## config.mk

```make
export PLATFORM = asap7
export DESIGN_NAME = stream_cmp
export DESIGN_NICKNAME = d
export VERILOG_FILES = /design/src/rtl/cmp_pkg.sv /design/src/rtl/word_cmp.sv /design/src/rtl/stream_cmp.sv
export SDC_FILE = /design/constraint.sdc
export NUM_CORES = 1
export LEC_CHECK = 0
export BUFFER_PORTS_ARGS = -buffer_cell BUFx4_ASAP7_75t_R
export CAP_MARGIN = 20
export CORE_UTILIZATION = 42
export CORNER = TC
export CTS_BUF_LIST = BUFx16f_ASAP7_75t_R
export DETAILED_ROUTE_END_ITERATION = 12
export MAX_ROUTING_LAYER = M5
export PLACE_DENSITY_LB_ADDON = 0.12
export SLEW_MARGIN = 40
export SYNTH_ARGS = -nofsm -noshare
export SYNTH_HDL_FRONTEND = slang
export SYNTH_SLANG_ARGS = --single-unit
export TNS_END_PERCENT = 1
```

## constraint.sdc

```tcl
# times in ps, capacitances in fF
create_clock -name clk -period 620 [get_ports clk]
set_clock_uncertainty 20 [all_clocks]
set_input_delay 62 -clock clk [delete_from_list [all_inputs] [get_ports clk]]
set_output_delay 62 -clock clk [all_outputs]
set_load 1 [all_outputs]
```

## src/rtl/cmp_pkg.sv

```systemverilog
// Shared types for the streaming comparator: FSM states and the per-word
// compare result.
package cmp_pkg;

    typedef enum logic [1:0] {
        IDLE = 2'd0,
        RUN  = 2'd1,
        DONE = 2'd2
    } state_e;

    typedef struct packed {
        logic eq;
        logic lt;
        logic gt;
    } cmp_res_t;

endpackage

```

## src/rtl/word_cmp.sv

```systemverilog
// Combinational compare of one word pair, unsigned or two's-complement.
module word_cmp
    import cmp_pkg::*;
#(
    parameter int unsigned WIDTH = 8
) (
    input  logic [WIDTH-1:0] a,
    input  logic [WIDTH-1:0] b,
    input  logic             sgn,
    output cmp_res_t         res
);

    logic a_lt_b;
    logic a_eq_b;

    always_comb begin
        a_eq_b = (a == b);
        // Differing sign bits decide a signed compare; otherwise magnitude order matches.
        if (sgn && (a[WIDTH-1] != b[WIDTH-1])) begin
            a_lt_b = a[WIDTH-1];
        end else begin
            a_lt_b = (a < b);
        end
        res.eq = a_eq_b;
        res.lt = !a_eq_b && a_lt_b;
        res.gt = !a_eq_b && !a_lt_b;
    end

endmodule

```

## src/rtl/stream_cmp.sv

```systemverilog
// Packet-level comparator of two word streams: equality, lexicographic order,
// mismatch count and first differing index, framed by start/done.
module stream_cmp
    import cmp_pkg::*;
#(
    parameter int unsigned WIDTH   = 8,
    parameter int unsigned MAX_LEN = 16,
    parameter int unsigned LEN_W   = $clog2(MAX_LEN + 1)
) (
    input  logic             clk,
    input  logic             rst,
    input  logic             start,
    input  logic [LEN_W-1:0] len,
    input  logic             sgn,
    input  logic             in_valid,
    output logic             in_ready,
    input  logic [WIDTH-1:0] x,
    input  logic [WIDTH-1:0] y,
    output logic             busy,
    output logic             done,
    output logic             eq,
    output logic             lt,
    output logic             gt,
    output logic [LEN_W-1:0] mismatch_cnt,
    output logic [LEN_W-1:0] first_idx
);

    localparam logic [LEN_W-1:0] MaxLen = LEN_W'(MAX_LEN);
    localparam logic [LEN_W-1:0] One    = LEN_W'(1);

    state_e           state_q, state_d;
    logic [LEN_W-1:0] len_q, len_d;
    logic [LEN_W-1:0] idx_q, idx_d;
    logic [LEN_W-1:0] cnt_q, cnt_d;
    logic [LEN_W-1:0] first_q, first_d;
    logic             sgn_q, sgn_d;
    logic             eq_q, eq_d;
    logic             lt_q, lt_d;
    logic             gt_q, gt_d;
    cmp_res_t         word_res;

    word_cmp #(
        .WIDTH(WIDTH)
    ) u_word_cmp (
        .a  (x),
        .b  (y),
        .sgn(sgn_q),
        .res(word_res)
    );

    always_comb begin
        state_d = state_q;
        len_d   = len_q;
        idx_d   = idx_q;
        cnt_d   = cnt_q;
        first_d = first_q;
        sgn_d   = sgn_q;
        eq_d    = eq_q;
        lt_d    = lt_q;
        gt_d    = gt_q;
        unique case (state_q)
            IDLE: begin
                if (start) begin
                    idx_d   = '0;
                    cnt_d   = '0;
                    first_d = '0;
                    eq_d    = 1'b1;
                    lt_d    = 1'b0;
                    gt_d    = 1'b0;
                    sgn_d   = sgn;
                    if (len == '0) begin
                        state_d = DONE;
                    end else begin
                        len_d   = (len > MaxLen) ? MaxLen : len;
                        state_d = RUN;
                    end
                end
            end
            RUN: begin
                if (in_valid) begin
                    if (!word_res.eq) begin
                        cnt_d = cnt_q + One;
                        // eq_q still high means no earlier difference in this packet.
                        if (eq_q) begin
                            eq_d    = 1'b0;
                            first_d = idx_q;
                            lt_d    = word_res.lt;
                            gt_d    = word_res.gt;
                        end
                    end
                    idx_d = idx_q + One;
                    if (idx_q == len_q - One) begin
                        state_d = DONE;
                    end
                end
            end
            DONE: state_d = IDLE;
            default: state_d = IDLE;
        endcase
    end

    always_ff @(posedge clk or posedge rst) begin
        if (rst) begin
            state_q <= IDLE;
            len_q   <= '0;
            idx_q   <= '0;
            cnt_q   <= '0;
            first_q <= '0;
            sgn_q   <= 1'b0;
            eq_q    <= 1'b0;
            lt_q    <= 1'b0;
            gt_q    <= 1'b0;
        end else begin
            state_q <= state_d;
            len_q   <= len_d;
            idx_q   <= idx_d;
            cnt_q   <= cnt_d;
            first_q <= first_d;
            sgn_q   <= sgn_d;
            eq_q    <= eq_d;
            lt_q    <= lt_d;
            gt_q    <= gt_d;
        end
    end

    assign in_ready     = (state_q == RUN);
    assign busy         = (state_q != IDLE);
    assign done         = (state_q == DONE);
    assign eq           = eq_q;
    assign lt           = lt_q;
    assign gt           = gt_q;
    assign mismatch_cnt = cnt_q;
    assign first_idx    = first_q;

endmodule

```

==> implementation parameters, run 1 <==
Parameter                              Value

STA
  TNS Setup ... 0 ps
  Worst hold-check slack ... 35.7 ps
  Final number of hold-violating endpoints ... 0
  Min cycle time layout ... 299 ps
  RSZ-0062 raised after global routing ... false
  Maximum operating frequency ... 3350 MHz
  Transition time at the pin with the least slew margin ... 111 ps
  # setup viols final ... 0
  Max Slew Vio Count ... 0
  Worst slew margin ... 0.652
  Share of the clock period used by the worst path ... 0.482

Synthesis
  Mean instance size in the synthesized netlist ... 0.137 sq um
  Cell area after synthesis ... 24.5 sq um
  Sequential element share of the synthesized area ... 0.402
  Cell count after synthesis ... 179
  Unique cell type count in the Yosys netlist ... 36
  Register bit total from synthesis ... 26
  Count of synthesis-stage warnings from yosys ... 1

CTS
  Number of gates given a new drive strength after cts ... 0
  # hold bufs at CTS ... 0
  Maximum clock path buffer count ... 2
  H-tree depth ... 1
  Num Clock Sinks ... 26
  CTS tree ... done
  Root Buffer Master ... BUFx16f_ASAP7_75t_R
  Clock-pin transition on the worst setup and hold timing paths ... 12 ps
  Setup bufs post-CTS ... 0
  Clock latency of the later-clocked register in the worst-skew pair ... 37 ps
  Cts bufs inserted ... 3

Flow run
  Max-capacitance violation count ... 0

Floorplan
  Die height ... 9.64 um
  Row count ... 27
  Die area ... 92.9 sq um
  Horiz. Die Dim ... 9.64 um
  Standard cell core area ... 55.1 sq um
  Starting density of the core ... 0.444
  # IOs ... 42

Drt
  ANT nets after route ... 0
  Initial drt markers ... 24
  Mean routed wirelength per cell ... 1.36 um
  Vias per Instance ... 5.68
  Via count ... 1686
  Final Routed Wirelength ... 403 um
  Count of TritonRoute iterations in the first routing pass ... 2
  Post-detailed-route DRC marker count ... 0

Final layout
  Synth-to-layout area growth ... 30.4%
  Fraction of final layout cells with drive strength greater than 1 ... 0.333
  Final net count ... 270
  N_diodes ... 0
  Top library cells by usage in the layout, fill and taps aside ... BUFx4_ASAP7_75t_R (41), INVx1_ASAP7_75t_R (37), DFFASRHQNx1_ASAP7_75t_R (26), TIEHIx1_ASAP7_75t_R (26), AND3x1_ASAP7_75t_R (10)
  Leading cell type in the layout, fill and taps excluded ... BUFx4_ASAP7_75t_R

Global route
  Maximum number of pins on one net before global-route repair ... 27
  Wire length of the first global-routing pass ... 707 um
  Remaining global-route overflow ... 0
  Vias in the first global route ... 1656
  Total Routing Usage GR ... 0.0767

Setup path
  CP top delay family ... simple AND/OR/NAND/NOR gates
  Start point of the critical path ... state_q[0]
  Critical Path RT ... 621 ps
  CP Buf/Inv Count ... 0
  Cells along the critical path ... AND2x2, AO21x1, NAND2x1, OR5x1, XOR2x2, AND2x2
  Worst Path Arrival ... 299 ps
  Crit path top cell by count ... AND2x2_ASAP7_75t_R
  Critical setup path kind ... reg2reg
  Critical path's largest stage delay ... 85 ps
  Endpoint kind of the worst setup timing path ... register
  Origin of the critical flop-to-flop path ... state_q[0]
  Maximum fanout count along the critical path ... 9
  Startpoint class of the critical path ... register
  Cell at the slowest stage of the critical path ... DFFASRHQNx1_ASAP7_75t_R

Pwr
  Cell area power density ... 9200 nW/um^2
  Maximum vdd drop ... 0.00290 V
  Leak ... 23.2 nW

Worst hold path
  Hold WC Path Type ... in2async

Placed design
  GP Congestion ... 0.546
  HPWL after detailed placement ... 342 um
  Count of buffers inserted at the top-level ports ... 41

Outcome
  Outcome ... completed
[through the flow]
step	power (mW)	instances	util	worst slack (ps)	area, sq um
6_report	0.294	297	0.579	321	31.9
5_1_grt	0.306	297	0.579	314	31.9
4_1_cts	0.295	297	0.579	321	31.9
3_5_place_dp	0.243	293	0.561	290	30.9
3_3_place_gp	0.242	293	0.560	292	30.9
2_1_floorplan	0.210	204	-	333	25.6
[registers in the layout, indices dropped and copies added (netlist names)]
signal,cells
gt,1
state_q,2
eq,1
mismatch_cnt,5
sgn_q,1
lt,1
len_q,5
first_idx,5
idx_q,5
[Yosys cell counts]
master / n / area (sq um)
OAI22x1_ASAP7_75t_R: 7 / 1.02
TIEHIx1_ASAP7_75t_R: 1 / 0.0437
AND4x1_ASAP7_75t_R: 2 / 0.204
NAND2x1_ASAP7_75t_R: 8 / 0.700
OA211x2_ASAP7_75t_R: 2 / 0.233
AND2x4_ASAP7_75t_R: 2 / 0.292
AND3x1_ASAP7_75t_R: 10 / 0.875
OR2x2_ASAP7_75t_R: 2 / 0.175
AND3x2_ASAP7_75t_R: 1 / 0.102
NOR2x1_ASAP7_75t_R: 2 / 0.175
OR5x1_ASAP7_75t_R: 4 / 0.467
AO21x1_ASAP7_75t_R: 5 / 0.437
AND2x2_ASAP7_75t_R: 8 / 0.700
AO211x2_ASAP7_75t_R: 1 / 0.233
AND5x1_ASAP7_75t_R: 1 / 0.117
AND4x2_ASAP7_75t_R: 1 / 0.117
OR3x1_ASAP7_75t_R: 9 / 0.787
AOI22x1_ASAP7_75t_R: 1 / 0.146
BUFx3_ASAP7_75t_R: 2 / 0.175
NAND3x1_ASAP7_75t_R: 2 / 0.321
AO221x1_ASAP7_75t_R: 2 / 0.292
INVx2_ASAP7_75t_R: 1 / 0.0583
BUFx2_ASAP7_75t_R: 4 / 0.292
OA21x2_ASAP7_75t_R: 5 / 0.510
AOI211x1_ASAP7_75t_R: 1 / 0.175
XOR2x1_ASAP7_75t_R: 1 / 0.175
XOR2x2_ASAP7_75t_R: 4 / 0.642
XNOR2x2_ASAP7_75t_R: 7 / 1.12
DFFASRHQNx1_ASAP7_75t_R: 26 / 9.86
OR4x1_ASAP7_75t_R: 2 / 0.204
INVx1_ASAP7_75t_R: 38 / 1.66
AOI21x1_ASAP7_75t_R: 5 / 0.583
OAI21x1_ASAP7_75t_R: 7 / 0.816
AO32x1_ASAP7_75t_R: 1 / 0.117
XNOR2x1_ASAP7_75t_R: 3 / 0.525
OA22x2_ASAP7_75t_R: 1 / 0.146
[report_power, final]
group	switching, mW	total [mW]	internal [mW]	leakage, nW
Sequential	0.0287	0.102	0.0734	4.13
Combinational	0.0606	0.139	0.0783	17.5
Clock	0.0184	0.0526	0.0342	1.61
Total	0.108	0.294	0.186	23.2
[final timing paths]
kind | endpoint | slack, ps | depth (start not counted)
max | idx_q[4] | 321 | 6
min | first_idx[2] | 36 | 2
min reg2reg | first_idx[1] | 37 | 1
max reg2reg | idx_q[4] | 321 | 6
max in group asynchronous | len_q[3] | 518 | 2
min in group clk | sgn_q | 36 | 2
[cells by family after synthesis]
family | Yosys count | synth area share
xor+xnor | 15 | 0.101
flops | 26 | 0.402
other cells | 1 | 0.00179
simple gates | 54 | 0.214
compound gates | 38 | 0.192
buf+inv | 45 | 0.0893
[routing by layer]
layer / track usage / vias up / wire length (um)
M5: 0.0142 / 0 / 14
M1: - / 689 / -
M6: - / 0 / 0
M7: - / - / 0
M3: 0.110 / 71 / 183
M2: 0.143 / 908 / 171
M4: 0.0217 / 18 / 32
[cell type report]
type / instances / area (sq um)
Tie cell: 26 / 1.14
Inverter: 39 / 1.74
Multi-Input combinational cell: 107 / 12.4
Fill cell: 331 / 23.2
Clock buffer: 3 / 0.962
Clock inverter: 1 / 0.0729
Tap cell: 54 / 1.57
Sequential cell: 26 / 9.86
Timing Repair Buffer: 41 / 4.18
(Power assumes the default switching activity.)
==> inputs of run 2 (changes only) <==
==> constraint.sdc (replaced) <==
# times in ps, capacitances in fF
create_clock -name clk -period 257 [get_ports clk]
set_clock_uncertainty 20 [all_clocks]
set_input_delay 25.7 -clock clk [delete_from_list [all_inputs] [get_ports clk]]
set_output_delay 25.7 -clock clk [all_outputs]
set_load 1 [all_outputs]
==> implementation parameters, run 2 (synthesis results as in run 1) <==
Parameter                              Value

Outcome
  Outcome ... finished with violations (was completed)
  Violated checks ... negative hold slack, negative setup slack

CTS
  Clock-pin transition on the worst setup and hold timing paths ... 14 ps (was 12 ps)
  Num Clock Sinks ... 26 (unchanged)
  CTS tree ... done (unchanged)
  Root Buffer Master ... BUFx16f_ASAP7_75t_R (unchanged)
  Maximum clock path buffer count ... 2 (unchanged)
  Clock latency of the later-clocked register in the worst-skew pair ... 39 ps (was 37 ps)
  Cts bufs inserted ... 3 (unchanged)
  H-tree depth ... 1 (unchanged)

Drt
  Mean routed wirelength per cell ... 1.33 um (was 1.36 um)
  Final Routed Wirelength ... 436 um (was 403 um)
  Initial drt markers ... 10 (was 24)
  Count of TritonRoute iterations in the first routing pass ... 2 (unchanged)
  ANT nets after route ... 0 (unchanged)
  Via count ... 1782 (was 1686)
  Post-detailed-route DRC marker count ... 0 (unchanged)
  Vias per Instance ... 5.43 (was 5.68)

STA
  Maximum operating frequency ... 3610 MHz (was 3350 MHz)
  Transition time at the pin with the least slew margin ... 76.0 ps (was 111 ps)
  Min cycle time layout ... 277 ps (was 299 ps)
  Worst hold-check slack ... -1.74 ps (was 35.7 ps)
  # setup viols final ... 8 (was 0)
  Max Slew Vio Count ... 0 (unchanged)
  TNS Setup ... -87.4 ps (was 0 ps)
  RSZ-0062 raised after global routing ... true (was false)
  Final number of hold-violating endpoints ... 4 (was 0)
  Share of the clock period used by the worst path ... 1.08 (was 0.482)
  Worst slew margin ... 0.762 (was 0.652)
  Final Worst Setup Slack ... -20.2 ps (was 321 ps)

Setup path
  Endpoint kind of the worst setup timing path ... register (unchanged)
  Register-to-Register Setup Slack ... -20 ps (was 321 ps)
  Critical setup path kind ... reg2reg (unchanged)
  Reg-to-Reg End ... state_q[1] (was idx_q[4])
  Maximum fanout count along the critical path ... 2 (was 9)
  Critical Path RT ... 257 ps (was 621 ps)
  Startpoint class of the critical path ... register (unchanged)
  Origin of the critical flop-to-flop path ... idx_q[4] (was state_q[0])
  R2R depth ... 6 (unchanged)
  Worst Path Arrival ... 277 ps (was 299 ps)

Pwr
  Cell area power density ... 22700 nW/um^2 (was 9200 nW/um^2)
  Portion of total power attributed to combinational logic ... 0.560 (was 0.473)
  Internal cell power ... 0.514 mW (was 0.186 mW)
  Switch Pwr ... 0.276 mW (was 0.108 mW)
  Switching part of the total power ... 0.349 (was 0.367)
  Clock network fraction of design power ... 0.159 (was 0.179)
  Leak ... 27.5 nW (was 23.2 nW)
  Maximum vdd drop ... 0.00606 V (was 0.00290 V)
  Reg power frac ... 0.281 (was 0.348)

Placed design
  HPWL after detailed placement ... 379 um (was 342 um)
  GP Congestion ... 0.571 (was 0.546)
  Count of buffers inserted at the top-level ports ... 41 (unchanged)

Floorplan
  Row count ... 27 (unchanged)
  Die height ... 9.64 um (unchanged)
  Horiz. Die Dim ... 9.64 um (unchanged)
  Standard cell core area ... 55.1 sq um (unchanged)
  # IOs ... 42 (unchanged)
  Die area ... 92.9 sq um (unchanged)
  Starting density of the core ... 0.444 (unchanged)

Worst hold path
  Hold WC Path Type ... in2reg (was in2async)
  Hold Path Depth ... 3
  Endpoint of the worst hold path ... len_q[1]
  Worst hold path startpoint ... len[4]

Global route
  Vias in the first global route ... 1831 (was 1656)
  Maximum number of pins on one net before global-route repair ... 27 (unchanged)
  Total Routing Usage GR ... 0.0847 (was 0.0767)
  Remaining global-route overflow ... 0 (unchanged)
  Wire length of the first global-routing pass ... 780 um (was 707 um)

Final layout
  Fraction of final layout cells with drive strength greater than 1 ... 0.405 (was 0.333)
  Top library cells by usage in the layout, fill and taps aside ... BUFx4_ASAP7_75t_R (41), INVx1_ASAP7_75t_R (38), BUFx3_ASAP7_75t_R (27) (was BUFx4_ASAP7_75t_R (41), INVx1_ASAP7_75t_R (37), DFFASRHQNx1_ASAP7_75t_R (26), TIEHIx1_ASAP7_75t_R (26), AND3x1_ASAP7_75t_R (10))
  Final net count ... 301 (was 270)
  Leading cell type in the layout, fill and taps excluded ... BUFx4_ASAP7_75t_R (unchanged)
  N_diodes ... 0 (unchanged)
  Synth-to-layout area growth ... 42.0% (was 30.4%)

Flow run
  Max-capacitance violation count ... 0 (unchanged)
[run 2: changes by cell type in the layout (fill, tap and decap cells not counted), sizes merged]
cell  change
BUF      +31
[run 2: metrics by stage]
| stage | std cells | util | power, mW | worst slack [ps] | area, sq um |
|---|---|---|---|---|---|
| after floorplan | 204 | - | 0.508 | -20.4 | 25.6 |
| after global placement | 322 | 0.610 | 0.662 | -24.3 | 33.6 |
| after detailed placement | 322 | 0.610 | 0.666 | -25.9 | 33.6 |
| after CTS | 327 | 0.630 | 0.793 | -20.3 | 34.7 |
| after global routing | 328 | 0.631 | 0.825 | -26.2 | 34.8 |
| final | 328 | 0.631 | 0.790 | -20.2 | 34.8 |
[run 2: layout make-up]
cell class / instances / area, sq um
clock buffers: 3 / 0.962
clock inverters: 1 / 0.0729
fillers: 319 / 20.3
inverters: 39 / 1.72
multi-input cells: 107 / 12.4
flip-flops and latches: 26 / 9.86
well taps: 54 / 1.57
tie cells: 26 / 1.14
repair buffers: 72 / 7.06
[run 2: timing repair]
item / in CTS / in global routing
resized for setup: 0 / 0
endpoints found under the setup margin: 8 / 12
pin swaps: 1 / 3
hold buffers: 1 / 0
setup buffers: 0 / 1
gates cloned: 0 / 0
endpoints found under the hold margin: 1 / 0
[run 2: critical path: stages (launching register included)]
cell and delay, ps:
DFFASRHQNx1_ASAP7_75t_R 63, XNOR2x2_ASAP7_75t_R 40, OA211x2_ASAP7_75t_R 37, OR4x1_ASAP7_75t_R 36, AOI21x1_ASAP7_75t_R 19, OR3x1_ASAP7_75t_R 20, AND3x1_ASAP7_75t_R 24
[run 2: worst max-delay path by stage]
stage | depth (start not counted) | start | endpoint | slack [ps]
global placement | 7 | x[4] | first_idx[4] | -24
detailed placement | 7 | x[4] | first_idx[3] | -26
floorplan | 6 | idx_q[4] | state_q[1] | -20
finish | 6 | idx_q[4] | state_q[1] | -20
global route | 6 | idx_q[4] | state_q[1] | -26
CTS | 6 | idx_q[4] | state_q[1] | -20
[run 2: layer usage]
layer / vias to the layer above / GRT usage / routed length (um)
M1: 752 / - / -
M2: 935 / 0.152 / 182
M3: 76 / 0.128 / 203
M4: 19 / 0.0217 / 33
M5: 0 / 0.0151 / 16
M6: 0 / - / 0
M7: - / - / 0
[run 2: power by group through the flow]
stage	Sequential (mW)	Combinational [mW]	Clock, mW
after global placement	0.224	0.438	0
final	0.222	0.442	0.125
after floorplan	0.231	0.277	0
after global routing	0.227	0.466	0.131
after CTS	0.223	0.442	0.128
after detailed placement	0.225	0.441	0
==> inputs of run 3 (changes only) <==
--- a/config.mk
+++ b/config.mk
@@ -16,5 +16,7 @@
 export SLEW_MARGIN = 40
 export SYNTH_ARGS = -nofsm -noshare
 export SYNTH_HDL_FRONTEND = slang
+export SYNTH_HIERARCHICAL = 1
+export SYNTH_MINIMUM_KEEP_SIZE = 0
 export SYNTH_SLANG_ARGS = --single-unit
 export TNS_END_PERCENT = 1
==> implementation parameters, run 3 <==
Parameter                              Value

Placed design
  GP Congestion ... 0.537 (was 0.571)
  HPWL after detailed placement ... 365 um (was 379 um)
  Total instance count after detailed placement ... 322 (unchanged)
  Place WS ... -79.2 ps (was -25.9 ps)
  Count of buffers inserted at the top-level ports ... 41 (unchanged)

Synthesis
  Cell count after synthesis ... 183 (was 179)
  Cell area after synthesis ... 25.1 sq um (was 24.5 sq um)
  Area fraction of the dominant cell type after synthesis ... 0.393 (was 0.402)
  Most area-consuming cells after synthesis ... DFFASRHQNx1_ASAP7_75t_R (39%), XNOR2x2_ASAP7_75t_R (7.0%), INVx1_ASAP7_75t_R (6.4%) (was DFFASRHQNx1_ASAP7_75t_R (40%), INVx1_ASAP7_75t_R (6.8%), XNOR2x2_ASAP7_75t_R (4.6%))
  Count of synthesis-stage warnings from yosys ... 33 (was 1)
  Commonest cells in the netlist ... INVx1_ASAP7_75t_R (37), DFFASRHQNx1_ASAP7_75t_R (26), AND3x1_ASAP7_75t_R (11), AO21x1_ASAP7_75t_R (11), XNOR2x2_ASAP7_75t_R (11) (was INVx1_ASAP7_75t_R (38), DFFASRHQNx1_ASAP7_75t_R (26), AND3x1_ASAP7_75t_R (10))
  Mean instance size in the synthesized netlist ... 0.137 sq um (about the same)
  Unique cell type count in the Yosys netlist ... 33 (was 36)
  Sequential element share of the synthesized area ... 0.393 (was 0.402)
  Area leader, netlist ... DFFASRHQNx1_ASAP7_75t_R (unchanged)
  Post-synth top flop ... DFFASRHQNx1_ASAP7_75t_R (unchanged)
  Fraction of synthesis flops using an asynchronous set or reset pin ... 1.00 (unchanged)
  Dominant cell by count in the synthesized netlist ... INVx1_ASAP7_75t_R (unchanged)
  Register bit total from synthesis ... 26 (unchanged)

Pwr
  Cell area power density ... 22900 nW/um^2 (was 22700 nW/um^2)
  Maximum vdd drop ... 0.00514 V (was 0.00606 V)
  Leak ... 27.3 nW (was 27.5 nW)

CTS
  H-tree depth ... 1 (unchanged)
  Maximum clock path buffer count ... 2 (unchanged)
  CTS tree ... done (unchanged)
  Clock-pin transition on the worst setup and hold timing paths ... 11 ps (was 14 ps)
  Root Buffer Master ... BUFx16f_ASAP7_75t_R (unchanged)
  Cts bufs inserted ... 3 (unchanged)
  Num Clock Sinks ... 26 (unchanged)
  Clock latency of the later-clocked register in the worst-skew pair ... 37 ps (was 39 ps)

Outcome
  Outcome ... finished with violations (unchanged)
  Violated checks ... negative setup slack (was negative hold slack, negative setup slack)

Global route
  Most used routing layer in global routing ... M2 (unchanged)
  Total Routing Usage GR ... 0.0785 (was 0.0847)
  Remaining global-route overflow ... 0 (unchanged)
  Maximum number of pins on one net before global-route repair ... 27 (unchanged)
  M2 Resource Use GR ... 0.140 (was 0.152)
  Wire length of the first global-routing pass ... 756 um (was 780 um)
  GR M4 Demand/Resource ... 0.0135 (was 0.0217)
  M3 routing resource usage after global routing ... 0.117 (was 0.128)
  Vias in the first global route ... 1790 (was 1831)

STA
  Maximum operating frequency ... 3580 MHz (was 3610 MHz)
  Final Worst Setup Slack ... -22.0 ps (was -20.2 ps)
  Transition time at the pin with the least slew margin ... 77.9 ps (was 76.0 ps)
  Worst hold-check slack ... 1.64 ps (was -1.74 ps)
  TNS Setup ... -157 ps (was -87.4 ps)
  Worst slew margin ... 0.757 (was 0.762)
  RSZ-0062 raised after global routing ... true (unchanged)
  # setup viols final ... 12 (was 8)
  Share of the clock period used by the worst path ... 1.09 (was 1.08)
  Min cycle time layout ... 279 ps (was 277 ps)
  Max Slew Vio Count ... 0 (unchanged)
  Final number of hold-violating endpoints ... 0 (was 4)

Flow run
  Max-capacitance violation count ... 0 (unchanged)

Final layout
  N_diodes ... 0 (unchanged)
  Post-layout instance count excluding filler cells ... 326 (was 328)
  Multi-input gate area ... 13.1 sq um (was 12.4 sq um)
  Footprint of the flip-flops and latches ... 9.86 sq um (unchanged)
  Final net count ... 298 (was 301)
  Synth-to-layout area growth ... 40.2% (was 42.0%)
  Final core utilization ... 0.607 (was 0.631)
  Top library cells by usage in the layout, fill and taps aside ... INVx1_ASAP7_75t_R (37), BUFx4_ASAP7_75t_R (37), DFFASRHQNx1_ASAP7_75t_R (26), TIEHIx1_ASAP7_75t_R (26), BUFx3_ASAP7_75t_R (24) (was BUFx4_ASAP7_75t_R (41), INVx1_ASAP7_75t_R (38), BUFx3_ASAP7_75t_R (27))
  Number of fill cells ... 337 (was 319)
  Fraction of final layout cells with drive strength greater than 1 ... 0.415 (was 0.405)

Setup path
  Startpoint class of the critical path ... primary input (was register)
  Critical Path RT ... 256 ps (was 257 ps)
  Worst Path Arrival ... 278 ps (was 277 ps)
  Maximum fanout count along the critical path ... 7 (was 2)
  Start point of the critical path ... y[6] (was idx_q[4])
  Origin of the critical flop-to-flop path ... state_q[0] (was idx_q[4])
  R2R depth ... 5 (was 6)
  Register-to-Register Setup Slack ... -5 ps (was -20 ps)
  Endpoint kind of the worst setup timing path ... register (unchanged)
  Critical setup path kind ... in2reg (was reg2reg)

Drt
  Via count ... 1803 (was 1782)
  Sum of routed wire segments on M2 ... 189 um (was 182 um)
  Routed wl M3 ... 201 um (was 203 um)
  Count of TritonRoute iterations in the first routing pass ... 3 (was 2)
  ANT nets after route ... 0 (unchanged)
  Final Routed Wirelength ... 438 um (was 436 um)
  Post-detailed-route DRC marker count ... 0 (unchanged)
  Initial drt markers ... 26 (was 10)
  Mean routed wirelength per cell ... 1.34 um (was 1.33 um)
  Detail Route M4 WL ... 26 um (was 33 um)
  Vias per Instance ... 5.53 (was 5.43)

Floorplan
  Die height ... 9.73 um (was 9.64 um)
  Die area ... 94.7 sq um (was 92.9 sq um)
  Standard cell core area ... 58.0 sq um (was 55.1 sq um)
  Starting density of the core ... 0.433 (was 0.444)
  Horiz. Die Dim ... 9.73 um (was 9.64 um)
  # IOs ... 42 (unchanged)
  Row count ... 28 (was 27)

Worst hold path
  Hold Path Depth ... 2 (was 3)
  Worst hold path startpoint ... len[4] (unchanged)
  Hold WC Path Type ... in2reg (unchanged)
-- run 3: path summary, 6_finish.rpt --
path,endpoint
min in group asynchronous,gt
worst max register to register,gt
max in group asynchronous,len_q[4]
worst min-delay path,len_q[4]
worst min register to register,mismatch_cnt[0]
worst max-delay path,gt
-- run 3: critical path, cell delays in order --
cell and delay (ps):
BUFx12f_ASAP7_75t_R 13, XNOR2x1_ASAP7_75t_R 17, OA211x2_ASAP7_75t_R 38, OA211x2_ASAP7_75t_R 39, AND5x2_ASAP7_75t_R 27, OR4x1_ASAP7_75t_R 49
NOR2x2_ASAP7_75t_R 24, AO21x1_ASAP7_75t_R 21, OA21x2_ASAP7_75t_R 21
-- run 3: area by class of cell --
class | instances | area share
flip-flops and latches | 26 | 0.280
inverters | 37 | 0.0460
tie cells | 26 | 0.0323
repair buffers | 66 | 0.194
multi-input cells | 112 | 0.373
clock buffers | 3 | 0.0274
well taps | 56 | 0.0464
-- run 3: kinds of logic after synthesis --
family | after synthesis | share of synthesized area
XOR/XNOR | 18 | 0.117
buffers and inverters | 44 | 0.0906
AND/OR/NAND/NOR | 57 | 0.225
flip-flops | 26 | 0.393
other | 1 | 0.00174
AO/OA/AOI/OAI | 37 | 0.172
-- run 3: power by group --
| group | total [mW] | switching [mW] | leakage (nW) | internal [mW] |
|---|---|---|---|---|
| logic | 0.437 | 0.168 | 21.4 | 0.269 |
| clock network | 0.123 | 0.0416 | 1.53 | 0.0811 |
| registers | 0.246 | 0.0503 | 4.38 | 0.196 |
| total | 0.806 | 0.260 | 27.3 | 0.546 |
-- run 3: timing repair --
action	4_1_cts	5_1_grt
gates cloned	0	0
endpoints found under the setup margin	13	15
hold endpoints to repair	0	0
resized for setup	10	2
setup buffers	1	0
pin swaps	10	3
hold buffers	0	0
-- run 3: stage by stage --
stage               total power, mW  instance area, sq um
floorplan                     0.561                  26.3
global placement              0.680                  33.6
detailed placement            0.683                  33.6
CTS                           0.807                  35.0
global route                  0.837                  35.2
finish                        0.806                  35.2
-- run 3: metal layers --
metal | vias up | part of all wire
M7 | - | 0
M6 | 0 | 0
M5 | 0 | 0.048
M4 | 27 | 0.059
M3 | 87 | 0.46
M2 | 948 | 0.43
M1 | 741 | -
